### src/rtl/nonce_sweep_pkg.sv
// ---------------------------------------------------------------------------
// nonce_sweep_pkg
// Shared definitions for the nonce sweep controller: the controller state
// encoding and the default geometry of the hash pipeline it drives.
// ---------------------------------------------------------------------------
package nonce_sweep_pkg;

    localparam int NS_WORDBITS  = 32;
    localparam int NS_MSGWORDS  = 16;
    localparam int NS_HASHWORDS = 8;
    localparam int NS_PIPE_LAT  = 16;

    typedef enum logic [1:0] {
        ST_IDLE  = 2'd0,
        ST_SWEEP = 2'd1,
        ST_DRAIN = 2'd2
    } sweep_state_t;

endpackage

### src/rtl/nonce_hit_fifo.sv
// ---------------------------------------------------------------------------
// nonce_hit_fifo
// Small synchronous FIFO holding nonces whose hash met the target.
// A push into a full FIFO is accepted only when a pop happens in the same
// cycle; otherwise it is refused (the caller flags the overflow).
//
// Ports:
//   clk, rst          clock, asynchronous active-high reset
//   push, push_data   write request and data
//   pop               read request (ignored when empty)
//   pop_data          oldest entry
//   full, empty       occupancy flags
// DEPTH must be a power of two, at least 2.
// ---------------------------------------------------------------------------
module nonce_hit_fifo
    import nonce_sweep_pkg::*;
#(
    parameter int DEPTH = 4,
    parameter int WIDTH = NS_WORDBITS
) (
    input  logic             clk,
    input  logic             rst,
    input  logic             push,
    input  logic [WIDTH-1:0] push_data,
    input  logic             pop,
    output logic [WIDTH-1:0] pop_data,
    output logic             full,
    output logic             empty
);

    localparam int PTR_W = $clog2(DEPTH);

    logic [WIDTH-1:0] mem [DEPTH];
    logic [PTR_W-1:0] wr_ptr;
    logic [PTR_W-1:0] rd_ptr;
    logic [PTR_W:0]   count;
    logic             do_push;
    logic             do_pop;

    assign empty    = (count == '0);
    assign full     = (count == (PTR_W+1)'(DEPTH));
    assign do_pop   = pop && !empty;
    // When full, the slot being read this cycle frees up for the write.
    assign do_push  = push && (!full || do_pop);
    assign pop_data = mem[rd_ptr];

    always_ff @(posedge clk or posedge rst) begin
        if (rst) begin
            wr_ptr <= '0;
            rd_ptr <= '0;
            count  <= '0;
        end else begin
            if (do_push) wr_ptr <= wr_ptr + 1'b1;
            if (do_pop)  rd_ptr <= rd_ptr + 1'b1;
            case ({do_push, do_pop})
                2'b10:   count <= count + 1'b1;
                2'b01:   count <= count - 1'b1;
                default: count <= count;
            endcase
        end
    end

    always_ff @(posedge clk) begin
        if (do_push) mem[wr_ptr] <= push_data;
    end

endmodule

### src/rtl/nonce_sweep_ctrl.sv
// ---------------------------------------------------------------------------
// nonce_sweep_ctrl
// Sweeps a nonce range through an external fixed-latency hash pipeline.
// Each SWEEP cycle presents the job message with one word replaced by the
// current nonce and pushes a token into a PIPE_LAT-deep delay line, so the
// token reaches the head exactly when the pipeline returns that nonce's hash.
// Heads whose top hash word is <= target are queued in a hit FIFO.
//
// Ports:
//   clk, rst                   clock, asynchronous active-high reset
//   job_valid / job_ready      job handshake (ready only in IDLE)
//   job_msg                    message template
//   job_nonce_first/_last      inclusive sweep bounds (wraps through 0)
//   job_target                 hit threshold on the top hash word
//   msg_out                    message to the hash pipeline
//   hash_in                    finalized hash from the pipeline
//   hit_valid/hit_ready/hit_nonce  hit FIFO read side
//   busy, done, hit_overflow   status (done is a pulse, overflow is sticky)
//   abort                      only with NONCE_SWEEP_ABORT_EN: stop the sweep
//
// Build option: define NONCE_SWEEP_ABORT_EN to add the abort input.
// ---------------------------------------------------------------------------
module nonce_sweep_ctrl
    import nonce_sweep_pkg::*;
#(
    parameter int WORDBITS   = NS_WORDBITS,
    parameter int MSGWORDS   = NS_MSGWORDS,
    parameter int HASHWORDS  = NS_HASHWORDS,
    parameter int PIPE_LAT   = NS_PIPE_LAT,
    parameter int NONCE_WORD = 3,
    parameter int HIT_DEPTH  = 4
) (
    input  logic                          clk,
    input  logic                          rst,
    input  logic                          job_valid,
    output logic                          job_ready,
    input  logic [MSGWORDS*WORDBITS-1:0]  job_msg,
    input  logic [WORDBITS-1:0]           job_nonce_first,
    input  logic [WORDBITS-1:0]           job_nonce_last,
    input  logic [WORDBITS-1:0]           job_target,
    output logic [MSGWORDS*WORDBITS-1:0]  msg_out,
    input  logic [HASHWORDS*WORDBITS-1:0] hash_in,
    output logic                          hit_valid,
    input  logic                          hit_ready,
    output logic [WORDBITS-1:0]           hit_nonce,
    output logic                          busy,
    output logic                          done,
    output logic                          hit_overflow
`ifdef NONCE_SWEEP_ABORT_EN
    ,
    input  logic                          abort
`endif
);

    localparam int MSG_W = MSGWORDS * WORDBITS;
    localparam int CNT_W = $clog2(PIPE_LAT + 1);
    localparam logic [CNT_W-1:0] DRAIN_LAST = CNT_W'(PIPE_LAT - 1);

    sweep_state_t        state;
    sweep_state_t        state_nxt;
    logic [MSG_W-1:0]    msg_q;
    logic [MSG_W-1:0]    msg_cur;
    logic [MSG_W-1:0]    msg_hold;
    logic [WORDBITS-1:0] nonce_q;
    logic [WORDBITS-1:0] last_q;
    logic [WORDBITS-1:0] target_q;
    logic [CNT_W-1:0]    drain_cnt;
    logic                accept;
    logic                issue;
    logic                drain_end;
    logic                abort_req;
    logic                tok_vld_p   [PIPE_LAT];
    logic [WORDBITS-1:0] tok_nonce_p [PIPE_LAT];
    logic [WORDBITS-1:0] hash_top;
    logic                hit_push;
    logic                hit_pop;
    logic                fifo_full;
    logic                fifo_empty;

`ifdef NONCE_SWEEP_ABORT_EN
    assign abort_req = abort;
`else
    assign abort_req = 1'b0;
`endif

    always_ff @(posedge clk or posedge rst) begin
        if (rst) state <= ST_IDLE;
        else     state <= state_nxt;
    end

    always_comb begin
        state_nxt = state;
        job_ready = 1'b0;
        busy      = 1'b0;
        accept    = 1'b0;
        issue     = 1'b0;
        drain_end = 1'b0;
        unique case (state)
            ST_IDLE: begin
                job_ready = 1'b1;
                if (job_valid) begin
                    accept    = 1'b1;
                    state_nxt = ST_SWEEP;
                end
            end
            ST_SWEEP: begin
                busy = 1'b1;
                if (abort_req) begin
                    state_nxt = ST_DRAIN;
                end else begin
                    issue = 1'b1;
                    if (nonce_q == last_q) state_nxt = ST_DRAIN;
                end
            end
            ST_DRAIN: begin
                busy = 1'b1;
                if (drain_cnt == DRAIN_LAST) begin
                    drain_end = 1'b1;
                    state_nxt = ST_IDLE;
                end
            end
            default: state_nxt = ST_IDLE;
        endcase
    end

    // Job latch and nonce counter; data only, no reset needed.
    always_ff @(posedge clk) begin
        if (accept) begin
            msg_q    <= job_msg;
            nonce_q  <= job_nonce_first;
            last_q   <= job_nonce_last;
            target_q <= job_target;
        end else if (issue) begin
            nonce_q <= nonce_q + 1'b1;
        end
    end

    always_comb begin
        msg_cur = msg_q;
        msg_cur[NONCE_WORD*WORDBITS +: WORDBITS] = nonce_q;
    end

    // msg_out is live while issuing and frozen at the last issued word otherwise.
    assign msg_out = issue ? msg_cur : msg_hold;

    always_ff @(posedge clk or posedge rst) begin
        if (rst) begin
            msg_hold     <= '0;
            drain_cnt    <= '0;
            done         <= 1'b0;
            hit_overflow <= 1'b0;
        end else begin
            if (issue) msg_hold <= msg_cur;
            if (state == ST_DRAIN) drain_cnt <= drain_cnt + 1'b1;
            else                   drain_cnt <= '0;
            done <= drain_end;
            if (accept)
                hit_overflow <= 1'b0;
            else if (hit_push && fifo_full && !hit_pop)
                hit_overflow <= 1'b1;
        end
    end

    // Stage boundary: token delay line, stage i visible i+1 cycles after issue.
    always_ff @(posedge clk or posedge rst) begin
        if (rst) begin
            for (int i = 0; i < PIPE_LAT; i++) tok_vld_p[i] <= 1'b0;
        end else begin
            tok_vld_p[0] <= issue;
            for (int i = 1; i < PIPE_LAT; i++) tok_vld_p[i] <= tok_vld_p[i-1];
        end
    end

    always_ff @(posedge clk) begin
        tok_nonce_p[0] <= nonce_q;
        for (int i = 1; i < PIPE_LAT; i++) tok_nonce_p[i] <= tok_nonce_p[i-1];
    end

    // Stage boundary: head token meets the hash of the same nonce.
    assign hash_top = hash_in[HASHWORDS*WORDBITS-1 -: WORDBITS];
    assign hit_push = tok_vld_p[PIPE_LAT-1] && (hash_top <= target_q);
    assign hit_pop  = hit_ready && !fifo_empty;

    generate
        if (HASHWORDS > 1) begin : g_hash_low
            logic unused_hash_low;
            assign unused_hash_low = ^hash_in[(HASHWORDS-1)*WORDBITS-1:0];
        end
    endgenerate

    nonce_hit_fifo #(
        .DEPTH (HIT_DEPTH),
        .WIDTH (WORDBITS)
    ) u_hit_fifo (
        .clk       (clk),
        .rst       (rst),
        .push      (hit_push),
        .push_data (tok_nonce_p[PIPE_LAT-1]),
        .pop       (hit_ready),
        .pop_data  (hit_nonce),
        .full      (fifo_full),
        .empty     (fifo_empty)
    );

    assign hit_valid = !fifo_empty;

endmodule

### config.mk
export PLATFORM = ihp-sg13g2
export DESIGN_NAME = nonce_sweep_ctrl
export DESIGN_NICKNAME = d
export VERILOG_FILES = /design/src/rtl/nonce_sweep_pkg.sv /design/src/rtl/nonce_hit_fifo.sv /design/src/rtl/nonce_sweep_ctrl.sv
export SDC_FILE = /design/constraint.sdc
export NUM_CORES = 2
export LEC_CHECK = 0
export BUFFER_PORTS_ARGS = -buffer_cell sg13g2_buf_4
export CAP_MARGIN = 25
export CORE_ASPECT_RATIO = 2
export CORE_MARGIN = 20
export CORE_UTILIZATION = 58
export CTS_CLUSTER_SIZE = 8
export DETAILED_ROUTE_END_ITERATION = 10
export GPL_ROUTABILITY_DRIVEN = 0
export PLACE_DENSITY = 0.87
export SLEW_MARGIN = 20
export SYNTH_ARGS = -nofsm -noshare
export SYNTH_HDL_FRONTEND = slang
export SYNTH_HIERARCHICAL = 1
export SYNTH_SLANG_ARGS = --single-unit
export TNS_END_PERCENT = 10
### constraint.sdc
create_clock -name clk -period 24.9 [get_ports clk]
set_input_delay 4.98 -clock clk [delete_from_list [all_inputs] [get_ports clk]]
set_output_delay 4.98 -clock clk [all_outputs]
set_load 0.05 [all_outputs]
# Word level (Yosys, flattened, before mapping)
# Memories as Yosys holds them, arrays and structs flattened.
# Index checks and enable logic that the tools add are counted.
[op_classes]
add_sub_neg = 6
n_lt_le_gt_ge = 1
n_eq_ne = 10
muxes = 20
reduce_logical = 16
[op_table]
columns = ["op", "count"]
rows = [
  ["two-way mux 512 bit", 1],
  ["two-way mux 32 bit", 2],
  ["adder 32 x 1 -> 32 bit, second input constant", 1],
  ["== test 32 bit", 1],
  ["less-or-equal comparator 32 bit", 1],
  ["two-way mux 1 bit", 11],
  ["two-way mux 2 bit", 3],
  ["!= test 2 bit, second input constant", 3],
  ["one-hot mux 2 bit (3 select lines)", 1],
  ["one-hot mux 3 bit (2 select lines)", 1],
  ["nonzero test 2 bit", 3],
  ["adder 5 x 1 -> 5 bit, second input constant", 1],
  ["== test 5 x 4 -> 1 bit, second input constant", 1],
  ["logical AND 1 bit", 5],
  ["two-way mux 5 bit", 1],
  ["adder 2 x 1 -> 2 bit, second input constant", 2],
  ["== test 2 x 1 -> 1 bit, second input constant", 2],
  ["== test 2 bit, second input constant", 2],
  ["adder 3 x 1 -> 3 bit, second input constant", 1],
  ["== test 3 bit, second input constant", 1],
  ["logical NOT 1 bit", 3],
  ["logical NOT 3 bit", 1],
  ["AND reduction 3 bit", 1],
  ["subtractor 3 x 1 -> 3 bit, second input constant", 1],
  ["3 further kinds", 3],
]
[word_totals]
regBits = 1152
ram_bits = 640
out_inout_bits = 549
wordCells = 83
mem_count = 2
[mem_list]
columns = ["name", "depth", "width", "rd", "rd_clocked_by_memory_dff", "write_ports", "line_no", "source"]
rows = [
  ["tok_nonce_p", 16, 32, 16, 0, 16, "nonce_sweep_ctrl.sv:73", "logic [WORDBITS-1:0] tok_nonce_p [PIPE_LAT];"],
  ["u_hit_fifo.mem", 4, 32, 1, 0, 1, "nonce_hit_fifo.sv:33", "logic [WIDTH-1:0] mem [DEPTH];"],
]

# Logic depth before layout (Yosys ltp)
[depth]
word_depth = 7
depth_mapped = 13
mapped_depth_nobuf = 11

# Cells and area by module
# The synthesis kept the hierarchy.
[modules_own_cells]
columns = ["module", "instances", "cells_each", "area_each_um2"]
rows = [
  ["nonce_sweep_ctrl", 1, 3240, 104104.6],
  ["nonce_hit_fifo", 1, 364, 11428.9],
]

# Worst setup path after synthesis
# No wires, ideal clock.
[synth_timing]
path_type = "input to register"
start = "input hash_in[254]"
end = "memory u_hit_fifo/mem[1][10] (netlist bit)"
t_arrival_ns = 6.444
path_slack_ns = 18.338
stages = 13
n_path_buf = 4
path_cell_list = "buf_2 xor2_1 nor4_2 nand4_1 nor4_2 o21ai_1 nor3_1 o21ai_1 buf_4 and4_1 buf_8 buf_16 mux2_1"
[synth_via]
elab_chain_cells = 5
[synth_lines]
columns = ["element", "line_no", "source"]
rows = [
  ["start: declaration", "nonce_sweep_ctrl.sv:42", "input logic [HASHWORDS*WORDBITS-1:0] hash_in,"],
  ["less-or-equal comparator 32 bit", "nonce_sweep_ctrl.sv:181", "assign hit_push = tok_vld_p[PIPE_LAT-1] && (hash_top <= target_q);"],
  ["logical AND 1 bit", "nonce_sweep_ctrl.sv:181", ""],
  ["named net hit_push", "nonce_sweep_ctrl.sv:75", "logic hit_push;"],
  ["logical AND 1 bit", "nonce_hit_fifo.sv:44", "assign do_push = push && (!full || do_pop);"],
  ["two-way mux 1 bit", "nonce_hit_fifo.sv:64", "if (do_push) mem[wr_ptr] <= push_data;"],
  ["two-way mux 1 bit (not written as such)", "nonce_hit_fifo.sv:64", ""],
  ["end: declaration", "nonce_hit_fifo.sv:33", ""],
]
# The timed path passes the listed nets, and every way through them passes these cells.

# Worst setup path in the final report
[layout_timing]
start = "register state[1]"
end = "output msg_out[238]"
[layout_via]
elab_chain_cells = 3
[layout_lines]
columns = ["element", "line_no", "source"]
rows = [
  ["start: declaration", "nonce_sweep_ctrl.sv:59", "sweep_state_t state;"],
  ["start signal: assignment", "nonce_sweep_ctrl.sv:88", "else state <= state_nxt;"],
  ["== test 2 x 1 -> 1 bit", "nonce_sweep_ctrl.sv:98", "unique case (state)"],
  ["two-way mux 1 bit", "nonce_sweep_ctrl.sv:98", ""],
  ["two-way mux 512 bit", "--", ""],
  ["end: declaration", "nonce_sweep_ctrl.sv:41", "output logic [MSGWORDS*WORDBITS-1:0] msg_out,"],
]
# Every way passes these cells.

==> results by group <==
Clock tree
  • Clk slew on worst S/H paths: 0.02 ns
  • CTS Hold Buffers Added: 0
  • CTS H-tree lvls: 5
  • Total CTS buffers: 269
  • Clock Latency Late Sink: 0.45 ns
  • Clock root cell: buf_16
  • Postcts setup bufs: 0
  • Post-CTS sizing: 0
  • Max Buffers Root-to-Sink: 4
  • CTS sink cnt: 1760
  • CTS tree: done

Global routing
  • Tot GR Track Use: 0.131
  • Vias in the first global route: around 39k
  • Grt total ovfl: 0
  • Initial antenna violation count: 0
  • First-pass GRT wire length: 351000 um
  • Largest net degree at the start of global routing: 17

Placement
  • Place WS: 16.78 ns
  • Post-Place Cells: 6075
  • Port bufs: 1160
  • Detailed Place HPWL: 188000 um

Setup path
  • Worst setup EP type: output pin
  • Crit path depth: 11
  • CP arrival: 3.54 ns
  • Most used cell along the critical path: buf_1
  • Largest delay share family, worst path: buffers and inverters
  • WP buf/inv: 9
  • Crit-path cells: nand2b_1 -> buf_1 -> buf_1 -> buf_1 -> buf_1 -> buf_1 -> buf_1 -> buf_1 -> buf_1 -> mux2_1 -> buf_4
  • Worst-path fanout max: 8
  • Worst setup SP type: flip-flop
  • Critical Path RT: 19.92 ns
  • CP peak stage delay: 0.36 ns
  • Slowest CP cell: nand2b_1
  • Crit Path Category: flip-flop to output pin
  • R2R cell count: 12

Synth
  • Mapped Cells: 3604
  • Synthesized area: 116000 um2
  • Synth Area per Inst: 32.1 um2
  • Yosys top cell by area: dfrbpq_1
  • Synth Register Bits: 1760
  • Register area share after synthesis: 0.746
  • Yosys top cell area share: 0.746
  • Dominant cells by area after synthesis: dfrbpq_1 75%, mux2_1 18%, mux4_1 1.1%, buf_1 0.87%, xor2_1 0.75%
  • Syn. warnings: 4
  • Synth unique cells: 36

Floorplan
  • Core Box Area: 198000 um2
  • Core Rows: 166
  • I/O pins: 1417
  • DIE WIDTH: 356 um
  • Tap cells: 0
  • Starting Density: 0.584
  • Die height: 671 um
  • Full die area: 239000 um2

Route
  • DRC errors left: 0
  • Via count: ~36k
  • Routed Antenna Nets: 0
  • WL per Instance: 39.0 um
  • Initial drt markers: 1706
  • Via density: 5.67
  • DR pass1 iterations: 5
  • Final wirelength: 248000 um

Power and ir drop
  • Static Leak: roughly 4.3 uW
  • Total Power: approximately 6500 uW
  • PD cells: between 40 and 50 nW/um2
  • VDD IR max: 0.789 mV

Worst hold path
  • Worst hold path depth: 0
  • Hold crit path type: flip-flop to flip-flop

Final layout
  • Diode count: 0
  • Seq. cell area: 86200 um2
  • Multi-input combinational cell area: 26700 um2
  • Non-Filler Instances: 6348
  • Proportion of layout cells with a drive suffix above 1: 0.227
  • Final nets: approximately 7.2k
  • Fillers: ~6.2k
  • Final Util: 0.775
  • Area Overhead vs Synth: 32.7%

Timing
  • Max-fanout violation count: 1
  • Rel. slew slack: 0.713
  • Min setup slack post-route: 16.38 ns
  • Unrepaired setup endpoints after global routing: false
  • Worst Skew: between 0.02 and 0.025 ns
  • TNS Setup: 0 ns
  • Final setup fails: 0
  • Period minus WS final: 8.52 ns
  • Fmax: 117 MHz
  • Max-slew violation count: 0
  • Least-Margin Pin Slew: 0.720 ns
  • Final worst-path cycle share: 0.342
  • Hold Vio Cnt, Final: 0

Status
  • Run status: finished with violations
  • Failing checks: max-fanout violations

Run
  • Maximum capacitance violations: 0
-- cells in the mapped netlist (all sizes together) --
cell    instances
a22oi           6
a21o            3
a221oi         10
nor4           15
mux4           32
nand4          15
xnor2          24
nor3           14
mux2         1171
or4             1
o21ai          68
dfrbpq       1760
nand2b         26
and2            3
nand3b          4
xor2           60
and3            5
nand3          18
inv            35
or2             2
a21oi          10
nor2           29
nand2          70
tiehi           2
buf           203
and4            4
or3             3
nor2b          11
-- flip-flops by register name, summed over array words and instances (netlist names) --
register and count:
msg_hold 512, last_q 32, state 2, msg_q 480, u_hit_fifo/mem 128, drain_cnt 5, tok_nonce_p 512, target_q 32
u_hit_fifo/wr_ptr 2, nonce_q 32, u_hit_fifo/rd_ptr 2, hit_overflow 1, tok_vld_p 16, done 1, u_hit_fifo/count 3
-- cell usage in the layout, fill, tap and decap left out, drive strengths merged, types with 18 or more instances in the layout --
| master | instances |
|---|---|
| o21ai | 68 |
| tiehi | 1216 |
| nand3 | 18 |
| xnor2 | 24 |
| nand2b | 26 |
| mux2 | 1171 |
| mux4 | 32 |
| xor2 | 60 |
| buf | 1733 |
| inv | 35 |
| nand2 | 70 |
| nor2 | 29 |
| dfrbpq | 1760 |
-- layer usage --
metal | wire (um) | up-vias | global-route usage
Metal4 | 6320 | 12 | 0.00565
Metal1 | - | 18378 | -
Metal3 | 112000 | 712 | 0.213
Metal2 | 128000 | 16886 | 0.316
Metal5 | 530 | - | 0.000867
-- worst paths after layout --
kind	start	slack [ns]	to
worst max-delay path	state[1]	16.38	msg_out[238]
worst min-delay path	tok_nonce_p[0][151]	0.17	tok_nonce_p[0][183]
worst max register to register	target_q[28]	21.70	u_hit_fifo/mem[0][12]
worst min register to register	tok_nonce_p[0][151]	0.17	tok_nonce_p[0][183]
max in group asynchronous	rst	17.71	msg_hold[449]
min in group asynchronous	rst	4.91	u_hit_fifo/rd_ptr[1]
-- logic make-up (layout without fill, tap and decap cells) --
family | count (synthesis) | in the layout | synth area share
DFF | 1760 | 1760 | 0.746
muxes | 1203 | 1203 | 0.194
buffers and inverters | 238 | 1768 | 0.0229
and+or+nand+nor | 220 | 220 | 0.0174
AOI/OAI and AO/OA | 97 | 97 | 0.00827
xor gates and xnor gates | 84 | 84 | 0.0106
other | 2 | 1216 | 0.000126
-- cell type report --
cell class	instances	share of cell area
Timing Repair Buffer	1460	0.124
Multi-Input combinational cell	1604	0.174
Clock buffer	273	0.0808
Inverter	35	0.00124
Tie cell	1216	0.0576
Sequential cell	1760	0.562
-- per-stage QoR --
stage	hold WS (ns)	instance area, um2
after CTS	0.146	153000
final	0.174	153000
after global routing	0.109	153000
after floorplan	0.184	124000
after global placement	0.184	141000
after detailed placement	0.184	141000
-- power by group --
part           switching (uW)  internal [uW]
Clock                     806           1590
Combinational             123            149
Sequential               16.2           3840
(Power assumes the default switching activity.)
